<file path="config.mk">
export PLATFORM = asap7
export DESIGN_NAME = call_scheduler
export DESIGN_NICKNAME = d
export VERILOG_FILES = /design/src/rtl/call_scheduler.sv
export SDC_FILE = /design/constraint.sdc
export NUM_CORES = 1
export LEC_CHECK = 0
export BUFFER_PORTS_ARGS = -buffer_cell BUFx4_ASAP7_75t_R
export CAP_MARGIN = 5
export CORE_UTILIZATION = 55
export CORNER = WC
export CTS_CLUSTER_SIZE = 10
export DETAILED_ROUTE_END_ITERATION = 8
export PLACE_DENSITY_LB_ADDON = 0.3
export SLEW_MARGIN = 10
export SYNTH_ARGS = -nofsm -noshare
export SYNTH_HDL_FRONTEND = slang
export SYNTH_SLANG_ARGS = --single-unit
</file>
<file path="constraint.sdc">
# times in ps, capacitances in fF
create_clock -name clk -period 650 [get_ports clk]
set_clock_uncertainty 10 [all_clocks]
set_input_delay 162.5 -clock clk [delete_from_list [all_inputs] [get_ports clk]]
set_output_delay 162.5 -clock clk [all_outputs]
set_load 0.5 [all_outputs]
</file>
<file path="src/rtl/call_scheduler.sv">
// Elevator call scheduler: latches hall/cabin requests, clears them on arrival,
// and picks the travel direction and the next floor to stop at.
module call_scheduler (
  input  logic       clk,
  input  logic       rst,
  input  logic [7:0] up_call,
  input  logic [7:0] down_call,
  input  logic [7:0] floor_btn_in,
  input  logic [2:0] floor,
  input  logic       arrived,
  output logic [7:0] up_pending,
  output logic [7:0] down_pending,
  output logic [7:0] cab_pending,
  output logic [1:0] dir,
  output logic [2:0] target,
  output logic       target_valid,
  output logic       served
);

  typedef enum logic [1:0] {IDLE = 2'b00, UP = 2'b01, DN = 2'b10} dir_e;

  dir_e       state, state_nxt;
  logic [7:0] all, above_mask, below_mask, onehot;
  logic [7:0] up_set, dn_set, up_clr, dn_clr, cab_clr;
  logic [7:0] up_nxt, dn_nxt, cab_nxt;
  logic       any_above, any_below, here, hit;
  logic [2:0] lo_above, hi_below;

  // Top floor has no up call, bottom floor has no down call.
  assign up_set     = up_call & 8'h7F;
  assign dn_set     = down_call & 8'hFE;
  assign all        = up_pending | down_pending | cab_pending;
  assign above_mask = 8'hFE << floor;
  assign below_mask = ~(8'hFF << floor);
  assign onehot     = 8'd1 << floor;
  assign any_above  = |(all & above_mask);
  assign any_below  = |(all & below_mask);
  assign here       = all[floor];
  assign dir        = state;

  always_comb begin
    lo_above = 3'd0;
    hi_below = 3'd0;
    for (int i = 7; i >= 0; i--)
      if (all[i] && above_mask[i]) lo_above = 3'(i);
    for (int i = 0; i < 8; i++)
      if (all[i] && below_mask[i]) hi_below = 3'(i);
  end

  always_comb begin
    cab_clr = 8'd0;
    up_clr  = 8'd0;
    dn_clr  = 8'd0;
    if (arrived) begin
      cab_clr = onehot;
      case (state)
        UP:      begin up_clr = onehot; if (!any_above) dn_clr = onehot; end
        DN:      begin dn_clr = onehot; if (!any_below) up_clr = onehot; end
        default: begin up_clr = onehot; dn_clr = onehot; end
      endcase
    end
  end

  assign up_nxt  = (up_pending   & ~up_clr)  | up_set;
  assign dn_nxt  = (down_pending & ~dn_clr)  | dn_set;
  assign cab_nxt = (cab_pending  & ~cab_clr) | floor_btn_in;
  assign hit     = |((up_pending & up_clr) | (down_pending & dn_clr) | (cab_pending & cab_clr));

  always_comb begin
    state_nxt = IDLE;
    case (state)
      UP:      state_nxt = any_above ? UP : (any_below ? DN : IDLE);
      DN:      state_nxt = any_below ? DN : (any_above ? UP : IDLE);
      default: state_nxt = any_above ? UP : (any_below ? DN : IDLE);
    endcase
  end

  always_ff @(posedge clk or posedge rst) begin
    if (rst) begin
      up_pending   <= 8'd0;
      down_pending <= 8'd0;
      cab_pending  <= 8'd0;
      state        <= IDLE;
      target       <= 3'd0;
      target_valid <= 1'b0;
      served       <= 1'b0;
    end else begin
      up_pending   <= up_nxt;
      down_pending <= dn_nxt;
      cab_pending  <= cab_nxt;
      state        <= state_nxt;
      target_valid <= |(up_nxt | dn_nxt | cab_nxt);
      served       <= arrived & hit;
      // Target follows the direction being entered; idle with nothing here holds.
      case (state_nxt)
        UP:      target <= lo_above;
        DN:      target <= hi_below;
        default: if (here) target <= floor;
      endcase
    end
  end

endmodule

</file>
### After elaboration in Yosys (flattened, before gate mapping)

Cells that the tools add are included.

| storage, ports and cells | value |
|---|---|
| output and inout bits | 31 |
| bits of input ports | 30 |
| logic and storage cells | 88 |
| register bits after elaboration | 31 |

| cells by class | value |
|---|---|
| mux-type cells | 31 |
| shift operators | 3 |
| order comparisons | 1 |
| bitwise logic cells | 22 |
| eq/ne operators | 4 |
| reduce and logical (&&, ||, !) cells | 20 |

Operator list:

| kind | number |
|---|---|
| $and A8 B8 Y8 | 8 |
| $or A8 B8 Y8 | 8 |
| $mux W8 | 7 |
| $mux W3 | 15 |
| $not A8 Y8 | 4 |
| $reduce_or A8 Y1 | 4 |
| $shl A8 B3 Y8 const A | 2 |
| $logic_and A1 B1 Y1 | 15 |
| $mux W2 | 4 |
| $or A8 B7 Y8 | 1 |
| $shl A1 B3 Y8 const A | 1 |
| $pmux W3 S2 | 1 |
| $eq A2 B1 Y1 const B | 2 |
| $eq A2 B2 Y1 const B | 2 |
| $lt A3 B4 Y1 const B | 1 |
| $bmux W1 S3 | 1 |
| $mux W1 | 3 |
| $reduce_bool A3 Y1 | 1 |
| $and A1 B1 Y1 | 1 |

### Logic depth before layout (Yosys ltp)

Gate-level depths: netlist of run 1.

| logic depth | value |
|---|---|
| word-level depth | 13 |
| gate-level depth with buffers | 10 |
| depth with buffers taken out | 7 |

### Least setup slack after synthesis of run 1

Ideal clock, no wire load.

| path | value |
|---|---|
| path kind | input-to-reg |
| start | input port floor[2] |
| end | register target_valid |
| path slack | 23.3 ps |
| buffers on the path | 2 |
| required time | 625.6 ps |
| arrival time | 602.3 ps |
| stages | 8 |
| library setup time | 14.4 ps |
| cell sequence | BUFx3 > BUFx6f > OR4x1 > AO21x2 > OR4x1 > OR4x1 > OR5x1 > OR5x1 |

| between the ends | value |
|---|---|
| elaborated cells between the ends (all ways) | 27 |
| classes of those cells | shift (3); mux (7); bitwise (14); reduce/logical (3) |

RTL lines:

| element | line | text |
|---|---|---|
| from (decl) | 9 | `input logic [2:0] floor,` |
| $shl A1 B3 Y8 | 35 | `assign onehot = 8'd1 << floor;` |
| $mux W8 | 54 | `if (arrived) begin` |
| $not A8 Y8 | 66 | `assign cab_nxt = (cab_pending & ~cab_clr) \| floor_btn_in;` |
| $and A8 B8 Y8 | 66 |  |
| $or A8 B8 Y8 | 66 |  |
| via cab_nxt[1] | 25 | `logic [7:0] up_nxt, dn_nxt, cab_nxt;` |
| $or A8 B8 Y8 | 92 | `target_valid <= \|(up_nxt \| dn_nxt \| cab_nxt);` |
| $reduce_or A8 Y1 | 92 |  |
| to (signal assigned) | 92 |  |
| to (decl) | 16 | `output logic target_valid,` |

The timed path passes the listed nets, and every way through them passes these cells.
A chain may end at the register's enable or synchronous reset.

### Worst setup path after layout of run 1

| path | value |
|---|---|
| start | register down_pending[2] |
| end | register target_valid |

| between the ends | value |
|---|---|
| word-level cells in the longest chain between the ends | 13 |
| elaborated cells between the ends (all ways) | 21 |
| classes of those cells | mux (6); bitwise (12); reduce/logical (3) |

RTL lines:

| element | line | text |
|---|---|---|
| from (decl) | 12 | `output logic [7:0] down_pending,` |
| from (signal assigned) | 89 | `down_pending <= dn_nxt;` |
| $or A8 B8 Y8 (2 in a row) | 32 | `assign all = up_pending \| down_pending \| cab_pending;` |
| $and A8 B8 Y8 (on tied branches) | 37, 36 |  |
| $reduce_or A8 Y1 (on tied branches) | 37, 36 |  |
| $mux W8 (on tied branches) | 58, 57 |  |
| $mux W8 | 56 | `case (state)` |
| $mux W8 | 54 |  |
| $not A8 Y8 (on tied branches) | 64, 65 |  |
| $and A8 B8 Y8 (on tied branches) | 64, 65 |  |
| $or A8 B7 Y8 / $or A8 B8 Y8 (equally long branches) | 64, 65 |  |
| $or A8 B8 Y8 * (2 in a row) | 92 |  |
| $reduce_or A8 Y1 * | 92 |  |

Every way passes the cells marked *; elsewhere a longest branch is shown, timed or not.

==> reports/metrics.csv, run 1 <==
metric,value,unit
total congestion overflow,0,
crit path buf inv count,0,
setup TNS,0,ps
critical-path maximum fanout,8,
Worst Hold Class,flip-flop to flip-flop,
Setup crit start kind,flip-flop,
pre-CTS setup slack,-13.2,ps
Pre-antenna DRT Iters,4,
starting density of the core,0.562,
cells along the critical path,AND3x1 -> AOI211x1 -> OR4x1 -> AO21x1 -> AO221x1 -> OR5x1 -> OR5x1,
GRT Util Overall,0.115,
XOR/XNOR Fraction of Synth Area,0,
most frequent cells in the layout,"BUFx4, BUFx2, INVx1",
DR vias/cell,7.05,
fill count,305,
syn avg cell area,0.128,µm²
core area,58.0,µm²
"most used cell, CP",OR5x1,
pwr dens,2110,nW/µm²
CTS Buffer Depth,2,
H-tree Lvls,2,
CTS Buf Count,5,
die width,9.70,µm
post-synthesis cell type count,31,
CP Capture Type,flip-flop,
clock latency on the worst-skew pair,81,ps
VDD IR max,0.809,mV
largest net degree at the start of global routing,32,
Final Hold Violating Endpoints,0,
Post-synth top flop,DFFASRHQNx1,
PnR worst setup slack,58.2,ps
Die Y,9.70,µm
post_cts resized,0,
Worst Reg2Reg Path Length in Cells,7,
Clock transition at path regs,51,ps
Adder-Cell Fraction of Synth Area,0,
register area share after synthesis,0.361,
asr flop ratio synth,1.00,
leakage power,529,nW
Final period util,0.910,
layout cell share with drive strength beyond 1,0.415,
GPL Wtd Cong,0.589,
DRC errors left,0,
HPWL after DPL,726,µm
max cap viols,0,
Post-Route WL,871,µm
first-pass GRT wire length,1390,µm
CP max stage cell,DFFASRHQNx1,
Levels on crit path,7,
post-synthesis compound-gate area fraction,0.312,
Final ANT Viol Nets,0,
per-cell routed wire length,1.98,µm
crit path DAT,664,ps
data required time of the worst path,722,ps
critical path type,flip-flop to flip-flop,
max_slew headroom,0.341,
max-slew violations,0,
IO Port Bufs,58,
Antenna Cells,0,
Syn. warnings,1,
Peak Freq,1690,MHz
Post-CTS Setup Inserts,0,
largest family of logic cells by synthesized area,compound AO/OA/AOI/OAI gates,
Sink Count,31,
Yosys reg bits,31,
I/O pin count,61,
synthesized instance count,254,
"most common cell after layout, fill and taps aside",BUFx4,
crit-path max cell delay,111,ps
Final min period,592,ps
RSZ-0062 raised after global routing,false,
CTS root buf,BUFx2,
Row Count,28,
family with the most delay on the worst path,simple AND/OR/NAND/NOR gates,
area growth from synthesis to layout,36.8,%
number of global-route vias before repair,2926,
slew at the pin closest to its max-slew limit,211,ps
CTS tree,built,
Mapped Area,32.6,µm²
outcome,completed,
worst hold stages,2,
Via Count,3095,
DR iter-0 viols,65,
post-synthesis simple-gate area fraction,0.240,
nets,412,
die footprint,94.0,µm²
Final setup viols,0,
# hold bufs at CTS,0,
cells by family (layout without fill, tap and decap cells):
kind of cell | after synthesis | in the layout
DFF | 31 | 31
other | 1 | 31
AOI/OAI and AO/OA | 87 | 87
and+or+nand+nor | 83 | 83
buffers and inverters | 52 | 151
metal layers:
| layer | routed length (µm) | track usage | vias to the layer above |
|---|---|---|---|
| M7 | 0 | 0 | - |
| M6 | 0 | 0 | 0 |
| M5 | 39 | 0.0374 | 0 |
| M2 | 289 | 0.244 | 1621 |
| M4 | 103 | 0.0363 | 60 |
| M3 | 438 | 0.240 | 280 |
| M1 | - | - | 1134 |
flip-flops by register name (all words and copies together), names as in the netlist:
register and count:
served 1, dir 2, target 3, target_valid 1, down_pending 8, cab_pending 8
up_pending 8
report_power, final:
group	switching [mW]	internal, mW	leakage [nW]	total [mW]
logic	0.0114	0.0133	429	0.0251
registers	0.00116	0.0385	88.9	0.0398
clock network	0.0168	0.0124	11.8	0.0293
worst min-delay path: stages, from the launching register on:
cell	delay, ps
DFFASRHQNx1	94
NAND2x1	17
OA21x2	24
synth_stat cells, drive strengths merged, types with 2 or more instances:
library cell	number	area share
BUF	11	0.030
OR2	12	0.032
AND2	13	0.035
AO21	30	0.081
NAND3	3	0.015
NAND2	11	0.030
INV	41	0.055
OAI22	10	0.045
OR3	7	0.019
OA211	4	0.014
AOI211	5	0.027
AO221	9	0.040
AO33	2	0.0089
AO32	2	0.0072
DFFASRHQN	31	0.36
OR5	4	0.014
OAI21	4	0.014
OA21	12	0.038
AOI21	6	0.021
NOR2	6	0.016
AND3	12	0.032
AND4	6	0.019
OR4	9	0.028
cell type report:
| cell class | count | area (µm²) | share of cell area |
|---|---|---|---|
| multi-input cells | 170 | 18.0 | 0.404 |
| clock inverters | 2 | 0.175 | 0.00392 |
| inverters | 41 | 1.82 | 0.0409 |
| clock buffers | 6 | 0.569 | 0.0128 |
| repair buffers | 102 | 9.29 | 0.208 |
| tie cells | 31 | 1.36 | 0.0304 |
| flip-flops and latches | 31 | 11.8 | 0.264 |
| well taps | 56 | 1.63 | 0.0366 |
final timing paths:
kind / slack, ps / start / to
setup / recovery: 58 / down_pending[2] / target_valid
hold / removal: 93 / target[1] / target[1]
setup reg to reg: 58 / down_pending[2] / target_valid
hold reg to reg: 93 / target[1] / target[1]
max in group asynchronous: 451 / rst / up_pending[7]
min in group asynchronous: 127 / rst / target_valid
metrics by stage:
| step | area, µm² | total power [mW] | util | hold slack (ps) | std cells |
|---|---|---|---|---|---|
| 6_report | 44.6 | 0.0942 | 0.769 | 93.5 | 439 |
| 5_1_grt | 44.6 | 0.0970 | 0.769 | 98.7 | 439 |
| 4_1_cts | 44.6 | 0.0936 | 0.769 | 95.2 | 439 |
| 3_5_place_dp | 43.8 | 0.0657 | 0.756 | 95.8 | 431 |
| 3_3_place_gp | 43.8 | 0.0654 | 0.756 | 92.7 | 431 |
| 2_1_floorplan | 33.9 | 0.0554 | - | 84.8 | 284 |
Note: power is estimated with default switching activity, not from simulation.
==> run 2, diff against run 1 <==
--- a/config.mk
+++ b/config.mk
@@ -11,6 +11,7 @@
 export CORNER = WC
 export CTS_CLUSTER_SIZE = 10
 export DETAILED_ROUTE_END_ITERATION = 8
+export GPL_TIMING_DRIVEN = 0
 export PLACE_DENSITY_LB_ADDON = 0.3
 export SLEW_MARGIN = 10
 export SYNTH_ARGS = -nofsm -noshare
==> run 2 against run 1 <==
Net effect: non-clock buffer count fell by 32; critical path depth is 1 higher; first-iteration DRC count rose by 12%; total power shrank 2.3%; cell count shrank 7.3%; largest cell class unchanged.
==> reports/metrics.csv, run 2 (synthesis gave the netlist of run 1 again) <==
metric,value,unit,change
outcome,completed,,unchanged
Final min period,631,ps,was 592 ps
Placed Area,41.7,µm²,was 43.8 µm²
biggest regs,"cab_pending x8, down_pending x8, up_pending x8",,unchanged
Clk pwr share,0.312,,was 0.311
# hold bufs at CTS,0,,unchanged
area growth from synthesis to layout,30.2,%,was 36.8%
CTS root buf,BUFx2,,unchanged
post_cts resized,0,,unchanged
Combinational Power Share,0.252,,was 0.267
pwr dens,2170,nW/µm²,was 2110 nW/µm²
Final setup viols,0,,unchanged
leakage power,486,nW,was 529 nW
sw frac,0.302,,was 0.312
critical-path maximum fanout,10,,was 8
data required time of the worst path,711,ps,was 722 ps
VDD IR max,0.761,mV,was 0.809 mV
Row Count,28,,unchanged
Worst Hold Class,flip-flop to flip-flop,,unchanged
Setup crit start kind,flip-flop,,unchanged
max_slew headroom,0.633,,was 0.341
crit-path max cell delay,123,ps,was 111 ps
CP Capture Type,flip-flop,,unchanged
per-cell routed wire length,2.00,µm,was 1.98 µm
Post-CTS Setup Inserts,0,,unchanged
sw power,0.0278,mW,was 0.0294 mW
Pre-antenna DRT Iters,4,,unchanged
layout cell share with drive strength beyond 1,0.362,,was 0.415
pre-CTS setup slack,-59.1,ps,was -13.2 ps
"most used cell, CP",OR5x1,,unchanged
max cap viols,0,,unchanged
slew at the pin closest to its max-slew limit,117,ps,was 211 ps
RSZ-0062 raised after global routing,false,,unchanged
Peak Freq,1580,MHz,was 1690 MHz
number of global-route vias before repair,2707,,was 2926
HPWL after DPL,665,µm,was 726 µm
Final period util,0.971,,was 0.910
most frequent cells in the layout,"BUFx4, INVx1, DFFASRHQNx1, TIEHIx1, AO21x1",,"was BUFx4, BUFx2, INVx1"
Int Pwr,0.0638,mW,was 0.0643 mW
crit path buf inv count,1,,was 0
clock latency on the worst-skew pair,78,ps,was 81 ps
I/O pin count,61,,unchanged
critical path type,flip-flop to flip-flop,,unchanged
nets,380,,was 412
GRT Util Overall,0.106,,was 0.115
first-pass GRT wire length,1310,µm,was 1390 µm
crit path DAT,692,ps,was 664 ps
Sink Count,31,,unchanged
core area,58.0,µm²,unchanged
CTS Buf Count,5,,unchanged
total power,0.0921,mW,was 0.0942 mW
Final ANT Viol Nets,0,,unchanged
Die Y,9.70,µm,unchanged
largest net degree at the start of global routing,19,,was 32
Via Count,2929,,was 3095
Antenna Cells,0,,unchanged
DR vias/cell,7.20,,was 7.05
Post-Route WL,816,µm,was 871 µm
H-tree Lvls,2,,unchanged
starting density of the core,0.562,,unchanged
Hold WS,93.0,ps,was 93.5 ps
CP max stage cell,DFFASRHQNx1,,unchanged
Final Hold Violating Endpoints,0,,unchanged
DR iter-0 viols,73,,was 65
family with the most delay on the worst path,simple AND/OR/NAND/NOR gates,,unchanged
GPL Wtd Cong,0.628,,was 0.589
CTS Buffer Depth,2,,unchanged
PnR worst setup slack,18.6,ps,was 58.2 ps
max-slew violations,0,,unchanged
final instance area,42.4,µm²,was 44.6 µm²
"most common cell after layout, fill and taps aside",BUFx4,,unchanged
share of power burned in registers,0.436,,was 0.422
die width,9.70,µm,unchanged
Clock transition at path regs,50,ps,was 51 ps
DRC errors left,0,,unchanged
die footprint,94.0,µm²,unchanged
CTS tree,built,,unchanged
total congestion overflow,0,,unchanged
cells along the critical path,AND3x1 -> AOI211x1 -> OR4x1 -> BUFx3 -> AO21x1 -> AO221x1 -> OR5x1 -> OR5x1,,was AND3x1 -> AOI211x1 -> OR4x1 -> AO21x1 -> AO221x1 -> OR5x1 -> OR5x1
IO Port Bufs,58,,unchanged
run 2: power groups by stage:
stage | combinational (mW) | sequential (mW) | clock, mW
after floorplan | 0.0143 | 0.0412 | 0
after global placement | 0.0224 | 0.0414 | 0
after detailed placement | 0.0229 | 0.0413 | 0
after CTS | 0.0230 | 0.0401 | 0.0288
after global routing | 0.0241 | 0.0402 | 0.0300
final | 0.0232 | 0.0402 | 0.0288
run 2: worst register-to-register path: stages, from the launching register on:
cell and delay (ps):
DFFASRHQNx1 123, AND3x1 78, AOI211x1 65, OR4x1 70, BUFx3 43, AO21x1 44, AO221x1 45, OR5x1 74
OR5x1 73
run 2: final cells by class:
type	count	area, µm²
Inverter	41	1.82
Buffer	11	0.991
Clock inverter	1	0.0875
Tie cell	31	1.36
Clock buffer	7	0.642
Timing Repair Buffer	59	6.15
Tap cell	56	1.63
Fill cell	288	15.5
Sequential cell	31	11.8
Multi-Input combinational cell	170	18.0
run 2: through the flow:
stage	instances	utilization	TNS, ps
after floorplan	284	-	0
after global placement	398	0.715	-61.4
after CTS	407	0.732	0
after global routing	407	0.732	0
after detailed placement	399	0.719	-63.2
final	407	0.732	0
run 2: path summary, 6_finish.rpt:
kind	slack, ps	cells past startpoint	endpoint	from
min	93	2	target[1]	target[1]
max in group asynchronous	426	3	up_pending[7]	rst
max reg2reg	19	8	target_valid	cab_pending[4]
max	19	8	target_valid	cab_pending[4]
min in group asynchronous	98	2	up_pending[6]	rst
min reg2reg	93	2	target[1]	target[1]
run 2: layer usage:
metal / vias to the layer above / wire length, µm / GRT usage
M1: 1070 / - / -
M3: 278 / 408 / 0.217
M7: - / 0 / 0
M2: 1508 / 250 / 0.235
M4: 73 / 119 / 0.0325
M6: 0 / 0 / 0
M5: 0 / 37 / 0.0339
==> run 3, diff against run 2 <==
--- a/config.mk
+++ b/config.mk
@@ -7,6 +7,7 @@
 export LEC_CHECK = 0
 export BUFFER_PORTS_ARGS = -buffer_cell BUFx4_ASAP7_75t_R
 export CAP_MARGIN = 5
+export CORE_ASPECT_RATIO = 0.7
 export CORE_UTILIZATION = 55
 export CORNER = WC
 export CTS_CLUSTER_SIZE = 10
==> run 3 against run 2 <==
Net effect: sequential cell count stayed put; combinational power hardly changed; register-to-register slack better by 6 ps; critical endpoint unchanged; largest cell class unchanged; routed wire length is 1.6% lower; count of clock-buffer cells in the layout stayed put; via count is 0.38% lower; first-iteration DRC count is 38% higher; sequential share of layout area is 0.20 points higher; non-clock buffer count stayed put; fmax is 0.61% higher; sequential power hardly changed; design area is 0.72% lower.
==> reports/metrics.csv, run 3 (synthesis gave the netlist of run 1 again) <==
metric,value,unit,change
outcome,completed,,unchanged
Worst Hold Class,flip-flop to flip-flop,,unchanged
slew at the pin closest to its max-slew limit,116,ps,was 117 ps
layout cell share with drive strength beyond 1,0.360,,was 0.362
Placed Area,41.4,µm²,was 41.7 µm²
CP max stage cell,OR4x1,,was DFFASRHQNx1
critical path type,input port to flip-flop,,was flip-flop to flip-flop
Worst Reg2Reg Path Length in Cells,8,,unchanged
"most common cell after layout, fill and taps aside",BUFx4,,unchanged
Setup crit start kind,input port,,was flip-flop
post_cts resized,0,,unchanged
Hold Startpoint,target[1],,unchanged
max_slew headroom,0.637,,was 0.633
Final setup viols,0,,unchanged
CTS tree,built,,unchanged
area growth from synthesis to layout,29.3,%,was 30.2%
R2R Path End,target_valid,,unchanged
Post-Route WL,803,µm,was 816 µm
Final Hold Violating Endpoints,0,,unchanged
VDD IR max,1.23,mV,was 0.761 mV
cells along the critical path,BUFx4 -> BUFx3 -> BUFx6f -> OR4x1 -> AO21x2 -> OR4x1 -> OR4x1 -> OR5x1 -> OR5x1,,was AND3x1 -> AOI211x1 -> OR4x1 -> BUFx3 -> AO21x1 -> AO221x1 -> OR5x1 -> OR5x1
worst hold stages,2,,unchanged
family with the most delay on the worst path,simple AND/OR/NAND/NOR gates,,unchanged
R2R Setup Slk,24,ps,was 19 ps
clock latency on the worst-skew pair,77,ps,was 78 ps
M2 Usage GRT,0.251,,was 0.235
PnR worst setup slack,22.4,ps,was 18.6 ps
DR vias/cell,7.37,,was 7.20
CP Launch Point,floor[2],,was cab_pending[4]
M4 usage,0.0431,,was 0.0325
final instance area,42.1,µm²,was 42.4 µm²
first-pass GRT wire length,1250,µm,was 1310 µm
crit-path max cell delay,85,ps,was 123 ps
biggest regs,"cab_pending x8, down_pending x8, up_pending x8",,unchanged
CTS Buffer Depth,2,,unchanged
Antenna Cells,0,,unchanged
die footprint,94.5,µm²,was 94.0 µm²
Hold WS,95.0,ps,was 93.0 ps
Die Y,8.44,µm,was 9.70 µm
Via Count,2918,,was 2929
H-tree Lvls,2,,unchanged
HPWL after DPL,658,µm,was 665 µm
Post-CTS Setup Inserts,0,,unchanged
GRT Util Overall,0.105,,was 0.106
Final min period,628,ps,was 631 ps
DRC errors left,0,,unchanged
IO Port Bufs,58,,unchanged
DR iter-0 viols,101,,was 73
Row Count,23,,was 28
die width,11.2,µm,was 9.70 µm
data required time of the worst path,709,ps,was 711 ps
per-cell routed wire length,2.03,µm,was 2.00 µm
Final period util,0.966,,was 0.971
CTS root buf,BUFx2,,unchanged
critical-path maximum fanout,10,,unchanged
# hold bufs at CTS,0,,unchanged
Pre-antenna DRT Iters,4,,unchanged
max-slew violations,0,,unchanged
GPL Wtd Cong,0.573,,was 0.628
RSZ-0062 raised after global routing,false,,unchanged
Sink Count,31,,unchanged
pwr dens,2200,nW/µm²,was 2170 nW/µm²
crit path DAT,687,ps,was 692 ps
CP Capture Type,flip-flop,,unchanged
CTS Buf Count,5,,unchanged
"most used cell, CP",OR4x1,,was OR5x1
I/O pin count,61,,unchanged
Peak Freq,1590,MHz,was 1580 MHz
number of global-route vias before repair,2674,,was 2707
most frequent cells in the layout,"BUFx4, INVx1, DFFASRHQNx1, TIEHIx1, AO21x1",,unchanged
pre-CTS setup slack,-61.8,ps,was -59.1 ps
leakage power,486,nW,about the same
launch point of the worst reg-to-reg path,cab_pending[5],,was cab_pending[4]
crit path buf inv count,3,,was 1
nets,380,,unchanged
starting density of the core,0.575,,was 0.562
M3 Use GR,0.193,,was 0.217
Final ANT Viol Nets,0,,unchanged
Hold Path Sink,target[1],,unchanged
total congestion overflow,0,,unchanged
max cap viols,0,,unchanged
busiest grt layer,M2,,unchanged
largest net degree at the start of global routing,18,,was 19
Clock transition at path regs,42,ps,was 50 ps
core area,56.7,µm²,was 58.0 µm²
run 3: cell count changes in the layout (fill, tap and decap cells not counted):
cell,before,now
BUFx10,1,2
BUFx12,1,0
BUFx2,12,11
BUFx8,0,1
INVx4,1,0
run 3: worst register-to-register path: cells and delay by family, from the launching register on:
| family | cells | stage delay [ps] |
|---|---|---|
| and+or+nand+nor | 4 | 296 |
| AOI/OAI and AO/OA | 3 | 148 |
| DFF | 1 | 125 |
| buffers and inverters | 1 | 42 |
run 3: how the worst max path moves through the flow:
| stage | endpoint | slack (ps) | cells after the start |
|---|---|---|---|
| 3_5_place_dp | target_valid | -62 | 9 |
| 5_1_grt | target_valid | 16 | 8 |
| 3_3_place_gp | target_valid | -59 | 9 |
| 6_report | target_valid | 22 | 9 |
| 4_1_cts | target_valid | 20 | 9 |
| 2_1_floorplan | target_valid | 23 | 8 |
run 3: layout make-up:
| class | count | area (µm²) |
|---|---|---|
| fillers | 325 | 14.6 |
| flip-flops and latches | 31 | 11.8 |
| inverters | 41 | 1.82 |
| clock buffers | 7 | 0.744 |
| plain buffers | 11 | 0.991 |
| well taps | 46 | 1.34 |
| multi-input cells | 170 | 18.0 |
| tie cells | 31 | 1.36 |
| repair buffers | 59 | 6.12 |
run 3: per-stage QoR:
stage,TNS (ps),cells,util,power [mW]
after CTS,0,396,0.743,0.0924
final,0,396,0.743,0.0927
after detailed placement,-61.8,389,0.730,0.0641
after global placement,-58.9,388,0.726,0.0636
after floorplan,0,284,-,0.0554
after global routing,0,396,0.743,0.0955
run 3: per-layer routing:
layer / up-vias / wire length, µm
M4: 29 / 138
M7: - / 0
M3: 297 / 358
M6: 0 / 0
M2: 1523 / 282
M1: 1069 / -
M5: 0 / 24
run 3: report_power, final:
part / leakage, nW / internal, mW / switching (mW)
sequential: 88.9 / 0.0386 / 0.00156
combinational: 385 / 0.0122 / 0.0104
clock: 12.3 / 0.0152 / 0.0143
